`config.mk`:
```
export PLATFORM = ihp-sg13g2
export DESIGN_NAME = ahb_cmd_manager
export DESIGN_NICKNAME = d
export VERILOG_FILES = /design/src/rtl/ahb_cmd_manager.sv
export SDC_FILE = /design/constraint.sdc
export NUM_CORES = 1
export LEC_CHECK = 0
export ABC_AREA = 1
export BUFFER_PORTS_ARGS = -buffer_cell sg13g2_buf_2
export CORE_AREA = 25 25 305 280
export CTS_BUF_LIST = sg13g2_buf_16
export CTS_CLUSTER_SIZE = 5
export DETAILED_ROUTE_END_ITERATION = 6
export DIE_AREA = 0 0 330 305
export HOLD_SLACK_MARGIN = 0.15
export PLACE_DENSITY = 0.48
export SKIP_CTS_REPAIR_TIMING = 1
export SLEW_MARGIN = 30
export SYNTH_ARGS = -nofsm -noshare
export SYNTH_HDL_FRONTEND = slang
export SYNTH_SLANG_ARGS = --single-unit
```
`constraint.sdc`:
```
create_clock -name clk -period 1.1 [get_ports clk]
set_input_delay 0.22 -clock clk [delete_from_list [all_inputs] [get_ports clk]]
set_output_delay 0.22 -clock clk [all_outputs]
set_load 0.005 [all_outputs]
```
`src/rtl/ahb_cmd_manager.sv`:
```
// ahb_cmd_manager: single-transfer AHB manager. A valid/ready command stream
// feeds a two-stage address/data pipeline, and responses return through a
// 2-entry fall-through FIFO. Credits bound the number of commands in flight,
// so the FIFO cannot overflow.
//
// Optional feature: define AHB_MGR_TIMEOUT_EN to retire a data phase with an
// error after TimeoutCycles wait states. Without it the manager waits
// indefinitely.
//
// Error-cancel FSM:
//   state    | meaning
//   ERR_NONE | normal operation; cancel only in the first cycle of an error
//   ERR_HOLD | second error cycle pending; A stays cancelled until ready=1
module ahb_cmd_manager #(
  parameter int AddrWidth     = 32,
  parameter int DataWidth     = 32,
  parameter int TimeoutCycles = 256
) (
  input  logic                 clk,
  input  logic                 nReset,
  input  logic                 cmdValid,
  output logic                 cmdReady,
  input  logic [AddrWidth-1:0] cmdAddr,
  input  logic                 cmdWrite,
  input  logic [DataWidth-1:0] cmdWData,
  input  logic [3:0]           cmdControl,
  output logic                 rspValid,
  input  logic                 rspReady,
  output logic [DataWidth-1:0] rspData,
  output logic                 rspErr,
  output logic [AddrWidth-1:0] addr,
  output logic [3:0]           control,
  output logic [1:0]           trans,
  output logic                 write,
  output logic [DataWidth-1:0] wData,
  input  logic [DataWidth-1:0] rData,
  input  logic [1:0]           resp,
  input  logic                 ready
);

  typedef enum logic [0:0] {ERR_NONE, ERR_HOLD} err_state_t;

  // address-phase register
  logic                 a_valid;
  logic                 a_write;
  logic [AddrWidth-1:0] a_addr;
  logic [3:0]           a_control;
  logic [DataWidth-1:0] a_wdata;
  // data-phase register
  logic                 d_valid;
  logic                 d_write;
  logic [DataWidth-1:0] d_wdata;

  logic [1:0]           credit;
  logic [DataWidth-1:0] fifo_data [0:1];
  logic [1:0]           fifo_err;
  logic                 wr_ptr;
  logic                 rd_ptr;
  logic [1:0]           fifo_count;

  err_state_t           err_state;
  err_state_t           err_state_next;

  logic                 err_first;
  logic                 err_cancel;
  logic                 timeout_now;
  logic                 retire;
  logic                 advance;
  logic                 accept;
  logic                 push;
  logic                 pop;
  logic                 store;
  logic                 pop_mem;
  logic                 fifo_empty;
  logic [DataWidth-1:0] push_data;
  logic                 push_err;

`ifdef AHB_MGR_TIMEOUT_EN
  localparam int WaitW = $clog2(TimeoutCycles + 1);
  logic [WaitW-1:0] wait_cnt;

  // Count wait states of the current data phase; restart on ready or retire.
  always_ff @(posedge clk) begin
    if (!nReset) begin
      wait_cnt <= '0;
    end else if (!d_valid || ready || timeout_now) begin
      wait_cnt <= '0;
    end else begin
      wait_cnt <= wait_cnt + 1'b1;
    end
  end

  assign timeout_now = d_valid && !ready && (wait_cnt == WaitW'(TimeoutCycles));
`else
  assign timeout_now = 1'b0;
`endif

  // First cycle of a two-cycle error response; the pending address phase is
  // withdrawn here and stays withdrawn through the second cycle.
  assign err_first  = d_valid && (resp != 2'b00) && !ready;
  assign err_cancel = err_first || (err_state == ERR_HOLD) || timeout_now;

  assign retire  = d_valid && (ready || timeout_now);
  assign advance = ready && !err_cancel;
  assign push    = nReset && retire;

  assign push_data = (timeout_now || d_write) ? '0 : rData;
  assign push_err  = timeout_now || (resp != 2'b00);

  // Fall-through FIFO: a response pushed this cycle is visible immediately,
  // which lets one credit turn around every cycle at full throughput.
  assign fifo_empty = (fifo_count == 2'd0);
  assign rspValid   = !fifo_empty || push;
  assign rspData    = !fifo_empty ? fifo_data[rd_ptr] : (push ? push_data : '0);
  assign rspErr     = !fifo_empty ? fifo_err[rd_ptr]  : (push && push_err);
  assign pop        = rspValid && rspReady;
  assign store      = push && !(pop && fifo_empty);
  assign pop_mem    = pop && !fifo_empty;

  assign cmdReady = nReset && ((credit < 2'd2) || pop) && (!a_valid || ready) && !err_cancel;
  assign accept   = cmdValid && cmdReady;

  // Bus outputs come only from the pipeline registers.
  assign trans   = (a_valid && !err_cancel) ? 2'b10 : 2'b00;
  assign addr    = a_valid ? a_addr : '0;
  assign control = a_valid ? a_control : 4'h0;
  assign write   = a_valid && a_write;
  assign wData   = (d_valid && d_write) ? d_wdata : '0;

  // Error-cancel state register.
  always_ff @(posedge clk) begin
    if (!nReset) begin
      err_state <= ERR_NONE;
    end else begin
      err_state <= err_state_next;
    end
  end

  // Error-cancel next state: hold until the subordinate completes the response.
  always_comb begin
    err_state_next = err_state;
    unique case (err_state)
      ERR_NONE: if (err_first && !timeout_now) err_state_next = ERR_HOLD;
      ERR_HOLD: if (ready || timeout_now) err_state_next = ERR_NONE;
      default:  err_state_next = ERR_NONE;
    endcase
  end

  // Address and data phase registers.
  always_ff @(posedge clk) begin
    if (!nReset) begin
      a_valid   <= 1'b0;
      a_write   <= 1'b0;
      a_addr    <= '0;
      a_control <= 4'h0;
      a_wdata   <= '0;
      d_valid   <= 1'b0;
      d_write   <= 1'b0;
      d_wdata   <= '0;
    end else begin
      if (advance) begin
        d_valid <= a_valid;
        d_write <= a_write;
        d_wdata <= a_wdata;
      end else if (retire) begin
        d_valid <= 1'b0;
      end
      if (accept) begin
        a_valid   <= 1'b1;
        a_write   <= cmdWrite;
        a_addr    <= cmdAddr;
        a_control <= cmdControl;
        a_wdata   <= cmdWData;
      end else if (advance) begin
        a_valid <= 1'b0;
      end
    end
  end

  // Credits: commands accepted but not yet popped from the response FIFO.
  always_ff @(posedge clk) begin
    if (!nReset) begin
      credit <= 2'd0;
    end else if (accept && !pop) begin
      credit <= credit + 2'd1;
    end else if (!accept && pop) begin
      credit <= credit - 2'd1;
    end
  end

  // Response FIFO storage and pointers.
  always_ff @(posedge clk) begin
    if (!nReset) begin
      fifo_data[0] <= '0;
      fifo_data[1] <= '0;
      fifo_err     <= 2'b00;
      wr_ptr       <= 1'b0;
      rd_ptr       <= 1'b0;
      fifo_count   <= 2'd0;
    end else begin
      if (store) begin
        fifo_data[wr_ptr] <= push_data;
        fifo_err[wr_ptr]  <= push_err;
        wr_ptr            <= ~wr_ptr;
      end
      if (pop_mem) begin
        rd_ptr <= ~rd_ptr;
      end
      fifo_count <= fifo_count + 2'(store) - 2'(pop_mem);
    end
  end

endmodule

```
`ihp-sg13g2_excerpts/config.mk`:
```
# From ihp-sg13g2/config.mk (excerpt)
# The design's config.mk overrides what is set with ?=.
export DONT_USE_CELLS += \
sg13g2_lgcp_1 \
sg13g2_sighold \
sg13g2_slgcp_1 \
sg13g2_dfrbp_2
export MIN_ROUTING_LAYER    ?= Metal2
export MAX_ROUTING_LAYER    ?= Metal5
```
`ihp-sg13g2_excerpts/tech.lef`:
```
# From ihp-sg13g2/lef/sg13g2_tech.lef (excerpt)
LAYER Metal2
  TYPE ROUTING ;
  DIRECTION VERTICAL ;
  PITCH 0.48 ;
  WIDTH 0.20 ;
END Metal2
LAYER Metal3
  TYPE ROUTING ;
  DIRECTION HORIZONTAL ;
  PITCH 0.42 ;
  WIDTH 0.20 ;
END Metal3
LAYER Metal4
  TYPE ROUTING ;
  DIRECTION VERTICAL ;
  PITCH 0.48 ;
  WIDTH 0.20 ;
END Metal4
LAYER Metal5
  TYPE ROUTING ;
  DIRECTION HORIZONTAL ;
  PITCH 0.42 ;
  WIDTH 0.20 ;
END Metal5
# From ihp-sg13g2/lef/sg13g2_stdcell.lef (excerpt)
SITE CoreSite
  CLASS CORE ;
  SIZE 0.48 BY 3.78 ;
END CoreSite
```
`ihp-sg13g2_excerpts/setRC.tcl`:
```
# From ihp-sg13g2/setRC.tcl (excerpt)
# kohm/um and pF/um, for estimates until the routed wires are extracted.
set_layer_rc -layer Metal2 -resistance 2.53519E-03 -capacitance 1.69121E-04
set_layer_rc -layer Metal3 -resistance 1.54329E-03 -capacitance 1.82832E-04
set_layer_rc -layer Metal4 -resistance 6.31424E-04 -capacitance 1.66454E-04
set_layer_rc -layer Metal5 -resistance 6.84051E-04 -capacitance 8.57431E-05
set_wire_rc -signal -resistance 2.07259E-03 -capacitance 1.73072E-04
set_wire_rc -clock -resistance 2.48603E-03 -capacitance 1.44812E-04
```
`ihp-sg13g2_excerpts/cells.lib`:
```
/* Excerpt of the cell library that the flow read, with its values unchanged. It holds, for a
   selection of cell families, the type with the most total area after synthesis (run 1). It also
   covers part of the worst setup path after synthesis (run 1). Delay tables are given for some arcs
   of that path. Further tables are examples, with their first few index points only. Everything
   else is left out. */
/* ihp-sg13g2/lib/sg13g2_stdcell_typ_1p20V_25C.lib */
library (sg13g2_stdcell_typ_1p20V_25C) {
  delay_model : table_lookup;
  capacitive_load_unit (1,pf);
  leakage_power_unit : "1pW";
  time_unit : "1ns";
  voltage_unit : "1V";
  nom_temperature : 25;
  nom_voltage : 1.2;
  operating_conditions (sg13g2_stdcell_typ_1p20V_25C) {
    process : 1;
    temperature : 25;
    voltage : 1.2;
  }
  lu_table_template (TIMING_DELAY_7x7ds1) {
    variable_1 : input_net_transition;
    variable_2 : total_output_net_capacitance;
  }
  power_lut_template (passive_POWER_7x1ds1) {
    variable_1 : input_transition_time;
  }
  cell (sg13g2_a21oi_1) {
    area : 9.072;
    cell_leakage_power : 114.477;
    pin (Y) {
      direction : "output";
      function : "!((A1*A2)+B1)";
    }
    pin (A1) {
      direction : "input";
      capacitance : 0.00301392;
      rise_capacitance : 0.00298592;
      fall_capacitance : 0.00304192;
    }
    pin (A2) {
      direction : "input";
      capacitance : 0.00304949;
      rise_capacitance : 0.00309582;
      fall_capacitance : 0.00300316;
    }
    pin (B1) {
      direction : "input";
      capacitance : 0.00287829;
      rise_capacitance : 0.0029488;
      fall_capacitance : 0.00280779;
    }
  }
  cell (sg13g2_buf_4) {
    area : 14.5152;
    pin (X) {
      direction : "output";
      function : "A";
      timing () {
        related_pin : "A";
        timing_sense : positive_unate;
        timing_type : combinational;
        cell_fall (TIMING_DELAY_7x7ds1) {
          index_1 ("0.0186, 0.0966, 0.174, 0.3294, 0.6408, 1.263, 2.5074");
          index_2 ("0.001, 0.0936, 0.156, 0.2592, 0.432, 0.72, 1.2");
          values ( \
            "0.0624446, 0.126646, 0.162059, 0.219971, 0.3164, 0.47678, 0.744084", \
            "0.0998451, 0.165055, 0.200625, 0.258456, 0.354944, 0.515315, 0.782426", \
            "0.124525, 0.191821, 0.227359, 0.285247, 0.381483, 0.541902, 0.809068", \
            "0.159644, 0.231784, 0.267445, 0.325087, 0.421314, 0.581694, 0.848629", \
            "0.206049, 0.287523, 0.324136, 0.381138, 0.476863, 0.636349, 0.903047", \
            "0.260422, 0.356317, 0.393672, 0.451581, 0.546171, 0.704788, 0.970741", \
            "0.316414, 0.433542, 0.476436, 0.536923, 0.632485, 0.792146, 1.05667" \
          );
        }
      }
    }
    pin (A) {
      direction : "input";
      capacitance : 0.00370215;
      rise_capacitance : 0.0038592;
      fall_capacitance : 0.00354511;
    }
  }
  cell (sg13g2_dfrbpq_1) {
    area : 48.9888;
    cell_leakage_power : 510.516;
    pin (Q) {
      direction : "output";
      function : "IQ";
    }
    pin (CLK) {
      direction : "input";
      capacitance : 0.00276968;
      rise_capacitance : 0.00296935;
      fall_capacitance : 0.00253673;
      internal_power () {
        rise_power (passive_POWER_7x1ds1) {
          index_1 ("0.0186, 0.0966");
          values ( \
            "0.0110468, 0.0106605" \
          );
        }
      }
    }
    pin (D) {
      direction : "input";
      capacitance : 0.00141962;
      rise_capacitance : 0.00140953;
      fall_capacitance : 0.00142972;
    }
    pin (RESET_B) {
      direction : "input";
      capacitance : 0.00508666;
      rise_capacitance : 0.00509659;
      fall_capacitance : 0.00507838;
    }
    ff (IQ,IQN) {
      clear : "RESET_B'";
      clocked_on : "CLK";
      next_state : "D";
    }
  }
  cell (sg13g2_inv_1) {
    area : 5.4432;
    cell_leakage_power : 63.0032;
    pin (Y) {
      direction : "output";
      function : "!(A)";
    }
    pin (A) {
      direction : "input";
      capacitance : 0.00286745;
      rise_capacitance : 0.0029192;
      fall_capacitance : 0.00281571;
    }
  }
  cell (sg13g2_nand2_2) {
    area : 10.8864;
    pin (Y) {
      direction : "output";
      function : "!(A*B)";
      timing () {
        related_pin : "A";
        timing_sense : negative_unate;
        timing_type : combinational;
        cell_fall (TIMING_DELAY_7x7ds1) {
          index_1 ("0.0186, 0.0966, 0.174, 0.3294, 0.6408, 1.263, 2.5074");
          index_2 ("0.001, 0.0468, 0.078, 0.1296, 0.216, 0.36, 0.6");
          values ( \
            "0.027759, 0.128487, 0.194985, 0.3049, 0.488909, 0.795165, 1.30555", \
            "0.0486642, 0.169885, 0.237191, 0.347275, 0.531201, 0.837848, 1.34838", \
            "0.0604594, 0.205843, 0.277278, 0.388975, 0.572965, 0.879277, 1.39052", \
            "0.0763355, 0.262417, 0.345925, 0.467489, 0.655471, 0.962134, 1.4726", \
            "0.099341, 0.346731, 0.452737, 0.598365, 0.809961, 1.12933, 1.64114", \
            "0.131764, 0.467953, 0.607116, 0.796369, 1.05556, 1.42464, 1.97195", \
            "0.178595, 0.631576, 0.82412, 1.07624, 1.41814, 1.88283, 2.53313" \
          );
        }
      }
    }
    pin (A) {
      direction : "input";
      capacitance : 0.00559162;
      rise_capacitance : 0.00568422;
      fall_capacitance : 0.00549903;
    }
    pin (B) {
      direction : "input";
      capacitance : 0.00571313;
      rise_capacitance : 0.00595231;
      fall_capacitance : 0.00547395;
    }
  }
  cell (sg13g2_nand3_1) {
    area : 9.072;
    cell_leakage_power : 87.1848;
    pin (Y) {
      direction : "output";
      function : "!(A*B*C)";
    }
    pin (A) {
      direction : "input";
      capacitance : 0.00287977;
      rise_capacitance : 0.00291574;
      fall_capacitance : 0.0028438;
    }
    pin (B) {
      direction : "input";
      capacitance : 0.00300949;
      rise_capacitance : 0.00311491;
      fall_capacitance : 0.00290407;
    }
    pin (C) {
      direction : "input";
      capacitance : 0.00297917;
      rise_capacitance : 0.00310025;
      fall_capacitance : 0.00285809;
    }
  }
  cell (sg13g2_o21ai_1) {
    area : 9.072;
    cell_leakage_power : 126.64;
    pin (Y) {
      direction : "output";
      function : "!((A1+A2)*B1)";
      timing () {
        related_pin : "A2";
        timing_sense : negative_unate;
        timing_type : combinational;
        cell_rise (TIMING_DELAY_7x7ds1) {
          index_1 ("0.0186, 0.0966, 0.174, 0.3294, 0.6408, 1.263, 2.5074");
          index_2 ("0.001, 0.0234, 0.039, 0.0648, 0.108, 0.18, 0.3");
          values ( \
            "0.0584838, 0.216364, 0.323736, 0.501108, 0.797254, 1.29094, 2.11355", \
            "0.0878974, 0.251992, 0.359716, 0.537206, 0.834034, 1.32767, 2.1505", \
            "0.108542, 0.286795, 0.394957, 0.572486, 0.869307, 1.3633, 2.186", \
            "0.138326, 0.351492, 0.466028, 0.646014, 0.942668, 1.43697, 2.25916", \
            "0.182284, 0.454787, 0.590403, 0.787454, 1.09313, 1.58775, 2.4096", \
            "0.246029, 0.602823, 0.773941, 1.01491, 1.36082, 1.8818, 2.7062", \
            "0.341258, 0.812032, 1.03885, 1.34698, 1.78162, 2.39048, 3.28783" \
          );
        }
      }
    }
    pin (A1) {
      direction : "input";
      capacitance : 0.00337155;
      rise_capacitance : 0.00346418;
      fall_capacitance : 0.00327892;
    }
    pin (A2) {
      direction : "input";
      capacitance : 0.0033406;
      rise_capacitance : 0.00352754;
      fall_capacitance : 0.00315366;
    }
    pin (B1) {
      direction : "input";
      capacitance : 0.00320963;
      rise_capacitance : 0.00329962;
      fall_capacitance : 0.00311964;
    }
  }
}
```
Cells and area after synthesis (run 1), for the excerpt's cell types
Cells by type: dfrbpq_1 (count 178, area of all instances 8720.0 µm²); o21ai_1 (count 236, area of all instances 2141.0 µm²); a21oi_1 (count 112, area of all instances 1016.1 µm²); inv_1 (count 181, area of all instances 985.2 µm²); nand3_1 (count 100, area of all instances 907.2 µm²); buf_4 (count 15, area of all instances 217.7 µm²); nand2_2 (count 4, area of all instances 43.5 µm²); other types (18) (count 245, area of all instances 2024.9 µm²); total (count 1071, area of all instances 16055.6 µm²).

Cell delays on the worst setup path before layout (run 1)
Ideal clock, no wire load.

Path kind: input to register. Input arrival: 0.2200 ns.

Arc by arc: nand3_1 (timing arc C -> Y, edges rise -> fall, input slew 0.0000 ns, fanout 1, output load 0.0036 pF, cell delay 0.0662 ns); buf_4 (timing arc A -> X, edges fall -> fall, input slew 0.0605 ns, fanout 9, output load 0.0270 pF, cell delay 0.1007 ns); nand2_2 (timing arc A -> Y, edges fall -> rise, input slew 0.0365 ns, fanout 3, output load 0.0136 pF, cell delay 0.0444 ns); nand2_2 (timing arc A -> Y, edges rise -> fall, input slew 0.0446 ns, fanout 3, output load 0.0105 pF, cell delay 0.0572 ns); nand2_2 (timing arc A -> Y, edges fall -> rise, input slew 0.0477 ns, fanout 2, output load 0.0057 pF, cell delay 0.0351 ns); nand3_1 (timing arc C -> Y, edges rise -> fall, input slew 0.0281 ns, fanout 1, output load 0.0026 pF, cell delay 0.0699 ns); buf_2 (timing arc A -> X, edges fall -> fall, input slew 0.0529 ns, fanout 5, output load 0.0226 pF, cell delay 0.1063 ns); buf_8 (timing arc A -> X, edges fall -> fall, input slew 0.0478 ns, fanout 10, output load 0.0550 pF, cell delay 0.0961 ns); buf_8 (timing arc A -> X, edges fall -> fall, input slew 0.0367 ns, fanout 10, output load 0.0315 pF, cell delay 0.0825 ns); o21ai_1 (timing arc A2 -> Y, edges fall -> rise, input slew 0.0279 ns, fanout 1, output load 0.0030 pF, cell delay 0.0758 ns); a21oi_1 (timing arc B1 -> Y, edges rise -> fall, input slew 0.0673 ns, fanout 1, output load 0.0014 pF, cell delay 0.0372 ns).

Arrival: 0.9913 ns. Required time: 0.9776 ns. Path slack: -0.0137 ns.

==> results of run 1 <==
flip-flops by register name, summed over array words and instances, names as in the netlist, 2 cells and up, named ones only:
register and flops:
d_wdata 32, credit 2, fifo_count 2, a_control 4
a_addr 32, fifo_data 64, a_wdata 32, fifo_err 2
area by class of cell:
type	instances	area, sq um
clock buffer	49	2220
clock inverter	14	76.2
fill	4518	44500
inverter	182	1010
multi-input combinational	621	5530
sequential	178	8730
tie	179	1300
timing repair buffer	509	7440
power by group through the flow:
stage                     Sequential, mW  Clock (mW)  Combinational, mW
after floorplan                     9.43           0               1.04
after global placement              9.49           0               2.04
after detailed placement            9.49           0               2.05
after CTS                           9.43        9.25               2.06
after global routing                9.46        9.54               3.17
final                               9.43        9.07               2.91
cells in the mapped netlist:
library cell / instances / area share
a21oi_1: 112 / 0.063
a221oi_1: 1 / 0.00090
and2_1: 1 / 0.00057
buf_1: 53 / 0.024
buf_2: 14 / 0.0079
buf_4: 15 / 0.014
buf_8: 6 / 0.0088
dfrbpq_1: 178 / 0.54
inv_1: 181 / 0.061
inv_2: 1 / 0.00045
nand2_1: 113 / 0.051
nand2_2: 4 / 0.0027
nand2b_1: 2 / 0.0011
nand2b_2: 1 / 0.00090
nand3_1: 100 / 0.057
nand4_1: 1 / 0.00068
nor2_1: 5 / 0.0023
nor2_2: 1 / 0.00068
nor2b_1: 37 / 0.021
nor2b_2: 3 / 0.0024
nor3_1: 3 / 0.0017
o21ai_1: 236 / 0.13
tiehi: 1 / 0.00045
tielo: 1 / 0.00045
xor2_1: 1 / 0.00090
worst max-delay path, cell delays in order, from the launching register on:
cell and delay, ns:
dfrbpq_2 0.19, nand3_1 0.09, buf_4 0.10, buf_8 0.08, buf_16 0.08, buf_16 0.07
o21ai_1 0.13, buf_2 0.12
worst paths after layout:
check	to	startpoint	slack [ns]	cells past startpoint
setup / recovery	rspData[2]	d_valid$_SDFFE_PN0P_	-0.28	7
hold / removal	a_addr[31]$_SDFFE_PN0P_	cmdAddr[31]	0.15	3
setup reg to reg	a_wdata[27]$_SDFFE_PN0P_	d_valid$_SDFFE_PN0P_	-0.25	12
hold reg to reg	a_addr[16]$_SDFFE_PN0P_	a_addr[16]$_SDFFE_PN0P_	0.28	2
stage by stage:
step	setup TNS (ns)	area (sq um)	hold WS (ns)
global route	-55.77	26300	0.149
global placement	-44.89	20600	0.275
detailed placement	-47.76	20600	0.279
floorplan	-0.548	17300	0.266
CTS	-60.79	22900	0.0811
finish	-32.38	26300	0.151
routing by layer:
metal   up-vias  part of all wire  global-route usage
Metal5        -           0.00034                   0
Metal4        2            0.0052                   0
Metal3       57              0.49              0.0975
Metal2     3752              0.51               0.113
Metal1     4742                 -                   -
cells by family (layout without fill, tap and decap cells):
group / after synthesis / in the layout
AO/OA/AOI/OAI: 349 / 349
XOR/XNOR: 1 / 1
buffers and inverters: 270 / 754
flip-flops: 178 / 178
other: 2 / 179
AND/OR/NAND/NOR: 271 / 271
placed cells by master, fill, tap and decap left out:
cell type	n
inv_4	2
a21oi_2	5
and2_2	1
buf_8	49
dlygate4sd3_1	96
xor2_1	1
o21ai_1	236
nor2b_1	32
dfrbpq_2	3
nand4_1	1
nor2_2	4
inv_1	192
nand2b_1	1
inv_2	2
nor3_1	3
buf_2	232
tielo	1
dfrbpq_1	175
tiehi	178
a21oi_1	107
nand2_2	7
buf_1	79
nand2_1	110
nand2b_2	2
nor2b_2	8
a221oi_1	1
nand3_1	100
nor2_1	2
buf_16	90
buf_4	12
==> results.sh, run 1 <==
export IMPL_cts_clk_slew_worst_paths_ns=0.02
export IMPL_finalPower_mw=21.4
export IMPL_wl_metal2_um=21000
export IMPL_wl_metal3_um=20300
export IMPL_post_route_min_period_ns=1.38
export IMPL_syn_area_sq_mm=0.0161
export IMPL_syn_inst=1071
export IMPL_hpwl_um=32200
export IMPL_p_sw_mw=3.96
export IMPL_failed_checks="max-fanout violations, negative setup slack"
export IMPL_cts_root_buffer="buf_16"
export IMPL_grt_pass1_vias=8785
export IMPL_drc=0
export IMPL_synthMuxAreaShare=0
export IMPL_syn_to_final_growth_pct=63.8
export IMPL_antenna_found_initial=0
export IMPL_clock_sinks=178
export IMPL_cts_htree_levels=5
export IMPL_grt_max_degree=17
export IMPL_ys_ff_latch=178
export IMPL_pre_cts_ws_ns=-0.346
export IMPL_synth_comb_area_leader="compound AO/OA/AOI/OAI gates"
export IMPL_relSlewSlack=0.924
export IMPL_die_w_um=330
export IMPL_wl_metal4_um=215
export IMPL_cts_tree="built"
export IMPL_peakVddDrop_v=0.0110
export IMPL_wl_per_cell_um=24.0
export IMPL_initial_core_util=0.227
export IMPL_io_buffer_count=212
export IMPL_worst_slew_pin_slew_ns=0.191
export IMPL_p_sw_frac=0.185
export IMPL_end_kind="output pin"
export IMPL_io_pins=214
export IMPL_hold_path_class="in -> reg"
export IMPL_hold_violations=0
export IMPL_synth_seq_area_share=0.543
export IMPL_fin_ws_ns=-0.279
export IMPL_numCtsBuffers=49
export IMPL_setup_viol=219
export IMPL_die_y_um=305
export IMPL_synth_simple_gate_area_frac=0.141
export IMPL_grt_total_usage=0.0525
export IMPL_nets=1828
export IMPL_synthXorXnorAreaFrac=0.000904
export IMPL_cap_violations=0
export IMPL_drt_first_pass_iters=4
export IMPL_fin_crit_sh=1.25
export IMPL_place_congestion=0.558
export IMPL_synth_compound_area_frac=0.198
export IMPL_fmax_mhz=725
export IMPL_instances_no_fill=1732
export IMPL_maxSlewViolCount=0
export IMPL_grt_remaining_overflow=0
export IMPL_crit_path_max_fanout=7
export IMPL_critical_path_arrival_ns=1.16
export IMPL_crit_path_start_kind="flip-flop"
export IMPL_postRouteWirelength_um=41500
export IMPL_path_class="reg -> out"
export IMPL_p_int_mw=17.4
export IMPL_yosysUniqueCellTypes=25
export IMPL_p_comb_frac=0.136
export IMPL_vias=8553
export IMPL_clk_latency_ns=0.29
export IMPL_diodes=0
export IMPL_drive_gt1_frac=0.241
export IMPL_fin_util=0.372
export IMPL_clockBufferDepth=3
export IMPL_seqPwrFrac=0.441
export IMPL_status="finished, violations left"
export IMPL_power_density_mw_per_mm2=814
export IMPL_drt_antenna_violating_nets=0
export IMPL_worstPathRequired_ns=0.88
export IMPL_p_leak_nw=3000
export IMPL_nWellTaps=0
export IMPL_core_area_sq_mm=0.0708
export IMPL_viasPerCell=4.94
export IMPL_initialDrtViolationCount=277
export IMPL_rows=67
export IMPL_finClkSkew_ns=0.00538
export IMPL_p_clk_frac=0.424
export IMPL_dp_cells=1551
export IMPL_yosys_warnings=1
export IMPL_syn_avg_cell_area_sq_um=15.0
export IMPL_rsz0062_at_grt="true"
export IMPL_dieArea_sq_mm=0.101
export IMPL_drv_fanout=1
export IMPL_grt_pass1_wl_um=60600
Power figures use the tool's default switching activity.
==> run 2: changes to the inputs <==
Settings changed: PLACE_DENSITY 0.48 to 0.46.
==> results.sh, run 2 (same netlist as run 1, synthesis figures left out) <==
export IMPL_crit_path_start_kind="flip-flop"
export IMPL_drt_antenna_violating_nets=0
export IMPL_cts_tree="built"
export IMPL_relSlewSlack=0.921
export IMPL_diodes=0
export IMPL_cp_top_family="buffers and inverters"
export IMPL_failed_checks="max-fanout violations, negative setup slack"
export IMPL_grt_total_usage=0.0526
export IMPL_cts_root_buffer="buf_16"
export IMPL_drive_gt1_frac=0.268
export IMPL_cp_slowest_stage_delay_ns=0.19
export IMPL_worstPathRequired_ns=0.88
export IMPL_drt_first_pass_iters=4
export IMPL_syn_to_final_growth_pct=66.7
export IMPL_final_common_cell="o21ai_1"
export IMPL_drc=0
export IMPL_end_kind="output pin"
export IMPL_dp_cells=1567
export IMPL_cp_slowest_cell="dfrbpq_2"
export IMPL_worst_slew_pin_slew_ns=0.199
export IMPL_cts_clk_slew_worst_paths_ns=0.02
export IMPL_hpwl_um=32500
export IMPL_fin_area_sq_mm=0.0268
export IMPL_nWellTaps=0
export IMPL_status="finished, violations left"
export IMPL_nets=1851
export IMPL_top_register="fifo_data"
export IMPL_die_y_um=305
export IMPL_hold_violations=0
export IMPL_whs_endpoint="fifo_err[1]$_SDFFE_PN0P_"
export IMPL_setup_viol=203
export IMPL_worst_path_stages=8
export IMPL_postRouteWirelength_um=41700
export IMPL_post_route_min_period_ns=1.39
export IMPL_cts_htree_levels=5
export IMPL_clock_sinks=178
export IMPL_crit_path_max_fanout=3
export IMPL_grt_pass1_wl_um=60200
export IMPL_grt_pass1_vias=8750
export IMPL_initialDrtViolationCount=272
export IMPL_instances_no_fill=1755
export IMPL_clk_latency_ns=0.29
export IMPL_path_class="reg -> out"
export IMPL_maxSlewViolCount=0
export IMPL_hp_start="resp[1]"
export IMPL_rows=67
export IMPL_die_w_um=330
export IMPL_io_buffer_count=212
export IMPL_ff2ff_setup_slack_ns=-0.18
export IMPL_finalPower_mw=21.5
export IMPL_critical_path_arrival_ns=1.17
export IMPL_critPathMostFrequentCell="buf_2"
export IMPL_r2r_start="d_valid$_SDFFE_PN0P_"
export IMPL_core_area_sq_mm=0.0708
export IMPL_ff2ff_path_depth=12
export IMPL_hold_path_class="in -> reg"
export IMPL_fin_crit_sh=1.27
export IMPL_place_area_sq_mm=0.0209
export IMPL_fmax_mhz=718
export IMPL_p_leak_nw=2990
export IMPL_grt_remaining_overflow=0
export IMPL_power_density_mw_per_mm2=803
export IMPL_path_cells="nand3_1 > buf_1 > nand2_2 > buf_2 > inv_2 > a221oi_1 > buf_2 > buf_8"
export IMPL_io_pins=214
export IMPL_peakVddDrop_v=0.0110
export IMPL_fin_ws_ns=-0.292
export IMPL_numCtsBuffers=49
export IMPL_finClkSkew_ns=0.00472
export IMPL_viasPerCell=4.91
export IMPL_place_congestion=0.551
export IMPL_antenna_found_initial=0
export IMPL_grt_max_degree=17
export IMPL_reg2reg_to="a_wdata[20]$_SDFFE_PN0P_"
export IMPL_initial_core_util=0.227
export IMPL_vias=8609
export IMPL_dieArea_sq_mm=0.101
export IMPL_drv_fanout=1
export IMPL_hold_depth=4
export IMPL_final_cell_mix="236 x o21ai_1, 226 x buf_2, 178 x tiehi, 175 x dfrbpq_1, 162 x inv_1"
export IMPL_rsz0062_at_grt="true"
export IMPL_wl_per_cell_um=23.8
export IMPL_cap_violations=0
export IMPL_largest_reg_flops=64
export IMPL_path_buf_inv=5
export IMPL_clockBufferDepth=3
==> run 2: cell types whose count changed in the layout (fill, tap and decap cells not counted), sizes merged <==
cell         before  now
dlygate4sd3      96  102
buf             462  479
==> run 2: metrics by stage <==
step | setup WS [ns] | hold slack (ns) | util | setup TNS [ns]
6_report | -0.292 | 0.240 | 0.378 | -26.31
5_1_grt | -0.424 | 0.224 | 0.378 | -48.22
4_1_cts | -0.535 | 0.0709 | 0.328 | -46.58
3_5_place_dp | -0.301 | 0.280 | 0.296 | -41.11
3_3_place_gp | -0.296 | 0.275 | 0.295 | -38.59
2_1_floorplan | -0.0137 | 0.266 | - | -0.548
==> run 2: how the worst max path moves through the flow <==
stage,endpoint,start
CTS,rspData[11],fifo_count[0]$_SDFF_PN0_
global route,rspErr,d_valid$_SDFFE_PN0P_
detailed placement,a_wdata[12]$_SDFFE_PN0P_,nReset
global placement,a_wdata[7]$_SDFFE_PN0P_,resp[0]
finish,rspErr,d_valid$_SDFFE_PN0P_
floorplan,a_addr[22]$_SDFFE_PN0P_,nReset
==> run 2: cell type report <==
| cell class | instances | area, sq um |
|---|---|---|
| Fill cell | 4419 | 44000 |
| Sequential cell | 178 | 8730 |
| Timing Repair Buffer | 532 | 7750 |
| Multi-Input combinational cell | 621 | 5630 |
| Clock buffer | 49 | 2220 |
| Tie cell | 179 | 1300 |
| Inverter | 182 | 1050 |
| Clock inverter | 14 | 76.2 |
==> run 2: per-layer routing <==
layer   GRT usage  up-vias  wire (um)
Metal1          -     4800          -
Metal2      0.114     3755      21300
Metal4          0        0        177
Metal3     0.0973       54      20300
Metal5          0        -          0
==> run 2: tightest hold or removal path: stages <==
cell and delay [ns]:
buf_2 0.06, nor2_2 0.04, buf_1 0.09, a21oi_1 0.06
==> run 2: where the power goes <==
part | switching (mW) | total, mW | internal, mW
clock | 2.53 | 9.02 | 6.49
sequential | 0.140 | 9.44 | 9.30
combinational | 1.27 | 3.02 | 1.74
total | 3.95 | 21.5 | 17.5
==> run 3: changes to the inputs <==
Settings changed: CELL_PAD_IN_SITES_DETAIL_PLACEMENT from default to 1, CELL_PAD_IN_SITES_GLOBAL_PLACEMENT from default to 2, PLACE_DENSITY 0.46 to 0.56.
==> results.sh, run 3 (same netlist as run 1, synthesis figures left out) <==
export IMPL_cts_tree="built"
export IMPL_viasPerCell=4.85
export IMPL_grt_pass1_vias=9266
export IMPL_power_density_mw_per_mm2=801
export IMPL_initial_core_util=0.227
export IMPL_nets=1858
export IMPL_hold_violations=0
export IMPL_final_common_cell="o21ai_1"
export IMPL_clockBufferDepth=3
export IMPL_grt_total_usage=0.0567
export IMPL_worst_slew_pin_slew_ns=0.205
export IMPL_whs_ns=0.166
export IMPL_ff2ff_path_depth=13
export IMPL_postRouteWirelength_um=44500
export IMPL_reg2reg_to="a_wdata[18]$_SDFFE_PN0P_"
export IMPL_clock_sinks=178
export IMPL_top_register="fifo_data"
export IMPL_crit_path_max_fanout=3
export IMPL_cts_clk_slew_worst_paths_ns=0.02
export IMPL_largest_reg_flops=64
export IMPL_critical_path_arrival_ns=1.15
export IMPL_antenna_found_initial=0
export IMPL_die_w_um=330
export IMPL_nWellTaps=0
export IMPL_grt_max_degree=17
export IMPL_failed_checks="max-fanout violations, negative setup slack"
export IMPL_cts_htree_levels=5
export IMPL_grt_pass1_wl_um=65000
export IMPL_diodes=0
export IMPL_maxSlewViolCount=0
export IMPL_cp_slowest_cell="dfrbpq_2"
export IMPL_ff2ff_setup_slack_ns=-0.23
export IMPL_fmax_mhz=728
export IMPL_io_pins=214
export IMPL_rows=67
export IMPL_crit_path_start_kind="flip-flop"
export IMPL_post_route_min_period_ns=1.37
export IMPL_relSlewSlack=0.918
export IMPL_instances_no_fill=1762
export IMPL_fin_crit_sh=1.25
export IMPL_hold_path_class="in -> reg"
export IMPL_drt_antenna_violating_nets=0
export IMPL_r2r_start="d_valid$_SDFFE_PN0P_"
export IMPL_finClkSkew_ns=0.00359
export IMPL_drv_fanout=1
export IMPL_worstPathRequired_ns=0.88
export IMPL_end_kind="output pin"
export IMPL_peakVddDrop_v=0.0195
export IMPL_io_buffer_count=212
export IMPL_cap_violations=0
export IMPL_drive_gt1_frac=0.275
export IMPL_final_cell_mix="236 x o21ai_1, 231 x buf_2, 178 x tiehi, 174 x dfrbpq_1, 173 x inv_1"
export IMPL_wl_per_cell_um=25.2
export IMPL_core_area_sq_mm=0.0708
export IMPL_p_leak_nw=2830
export IMPL_die_y_um=305
export IMPL_critPathMostFrequentCell="nand2_2"
export IMPL_path_cells="nand3_1 > buf_4 > buf_1 > nand2_2 > nand2_2 > nand2_2 > buf_1 > and2_1 > buf_2"
export IMPL_syn_to_final_growth_pct=68.3
export IMPL_drc=0
export IMPL_crit_path_end="cmdReady"
export IMPL_cts_root_buffer="buf_16"
export IMPL_setup_viol=199
export IMPL_dieArea_sq_mm=0.101
export IMPL_initialDrtViolationCount=224
export IMPL_crit_start="d_valid$_SDFFE_PN0P_"
export IMPL_status="finished, violations left"
export IMPL_cp_slowest_stage_delay_ns=0.19
export IMPL_hpwl_um=34800
export IMPL_drt_first_pass_iters=4
export IMPL_place_congestion=0.541
export IMPL_grt_remaining_overflow=0
export IMPL_vias=8548
export IMPL_path_class="reg -> out"
export IMPL_clk_latency_ns=0.29
export IMPL_dp_cells=1565
export IMPL_numCtsBuffers=49
export IMPL_fin_ws_ns=-0.274
export IMPL_rsz0062_at_grt="true"
==> run 3: power breakdown <==
group          switching [mW]  internal [mW]
Sequential              0.134           9.30
Clock                    2.54           6.49
Combinational            1.32           1.87
==> run 3: routing by layer <==
layer | up-vias | GRT usage | wire [um]
Metal2 | 3707 | 0.130 | 23900
Metal5 | - | 0 | 0
Metal1 | 4821 | - | -
Metal4 | 0 | 0 | 95
Metal3 | 20 | 0.0994 | 20500
==> run 3: cell type report <==
class | count | area (sq um)
fillers | 4961 | 43700
flip-flops and latches | 178 | 8730
repair buffers | 539 | 8000
multi-input cells | 621 | 5660
clock buffers | 49 | 2220
tie cells | 179 | 1300
inverters | 182 | 1040
clock inverters | 14 | 76.2
==> run 3: through the flow <==
step	utilization	TNS (ns)	setup slack [ns]	instance area [sq um]	total power, mW
after floorplan	-	-0.548	-0.0137	17300	10.5
after global placement	0.295	-46.06	-0.316	20800	11.6
after detailed placement	0.295	-49.89	-0.339	20800	11.6
after CTS	0.327	-57.57	-0.561	23100	20.8
after global routing	0.382	-53.13	-0.406	27000	22.5
final	0.382	-26.65	-0.274	27000	21.7
==> run 3: how the worst min path moves through the flow <==
stage                                  startpoint                        endpoint  cells past startpoint  slack, ns
after CTS                               rData[19]  fifo_data[0][19]$_SDFFCE_PN0P_                      3       0.07
after detailed placement  a_addr[27]$_SDFFE_PN0P_         a_addr[27]$_SDFFE_PN0P_                      2       0.28
final                                 cmdAddr[17]         a_addr[17]$_SDFFE_PN0P_                      3       0.17
after global placement    a_addr[13]$_SDFFE_PN0P_         a_addr[13]$_SDFFE_PN0P_                      2       0.28
after floorplan           a_addr[31]$_SDFFE_PN0P_         a_addr[31]$_SDFFE_PN0P_                      2       0.27
after global routing                  cmdAddr[17]         a_addr[17]$_SDFFE_PN0P_                      3       0.15
==> run 3: critical path, delay by kind of cell, from the launching register on <==
kind                   cells  cell delay [ns]
DFF                        1             0.19
and+or+nand+nor            5             0.34
buffers and inverters      4             0.33
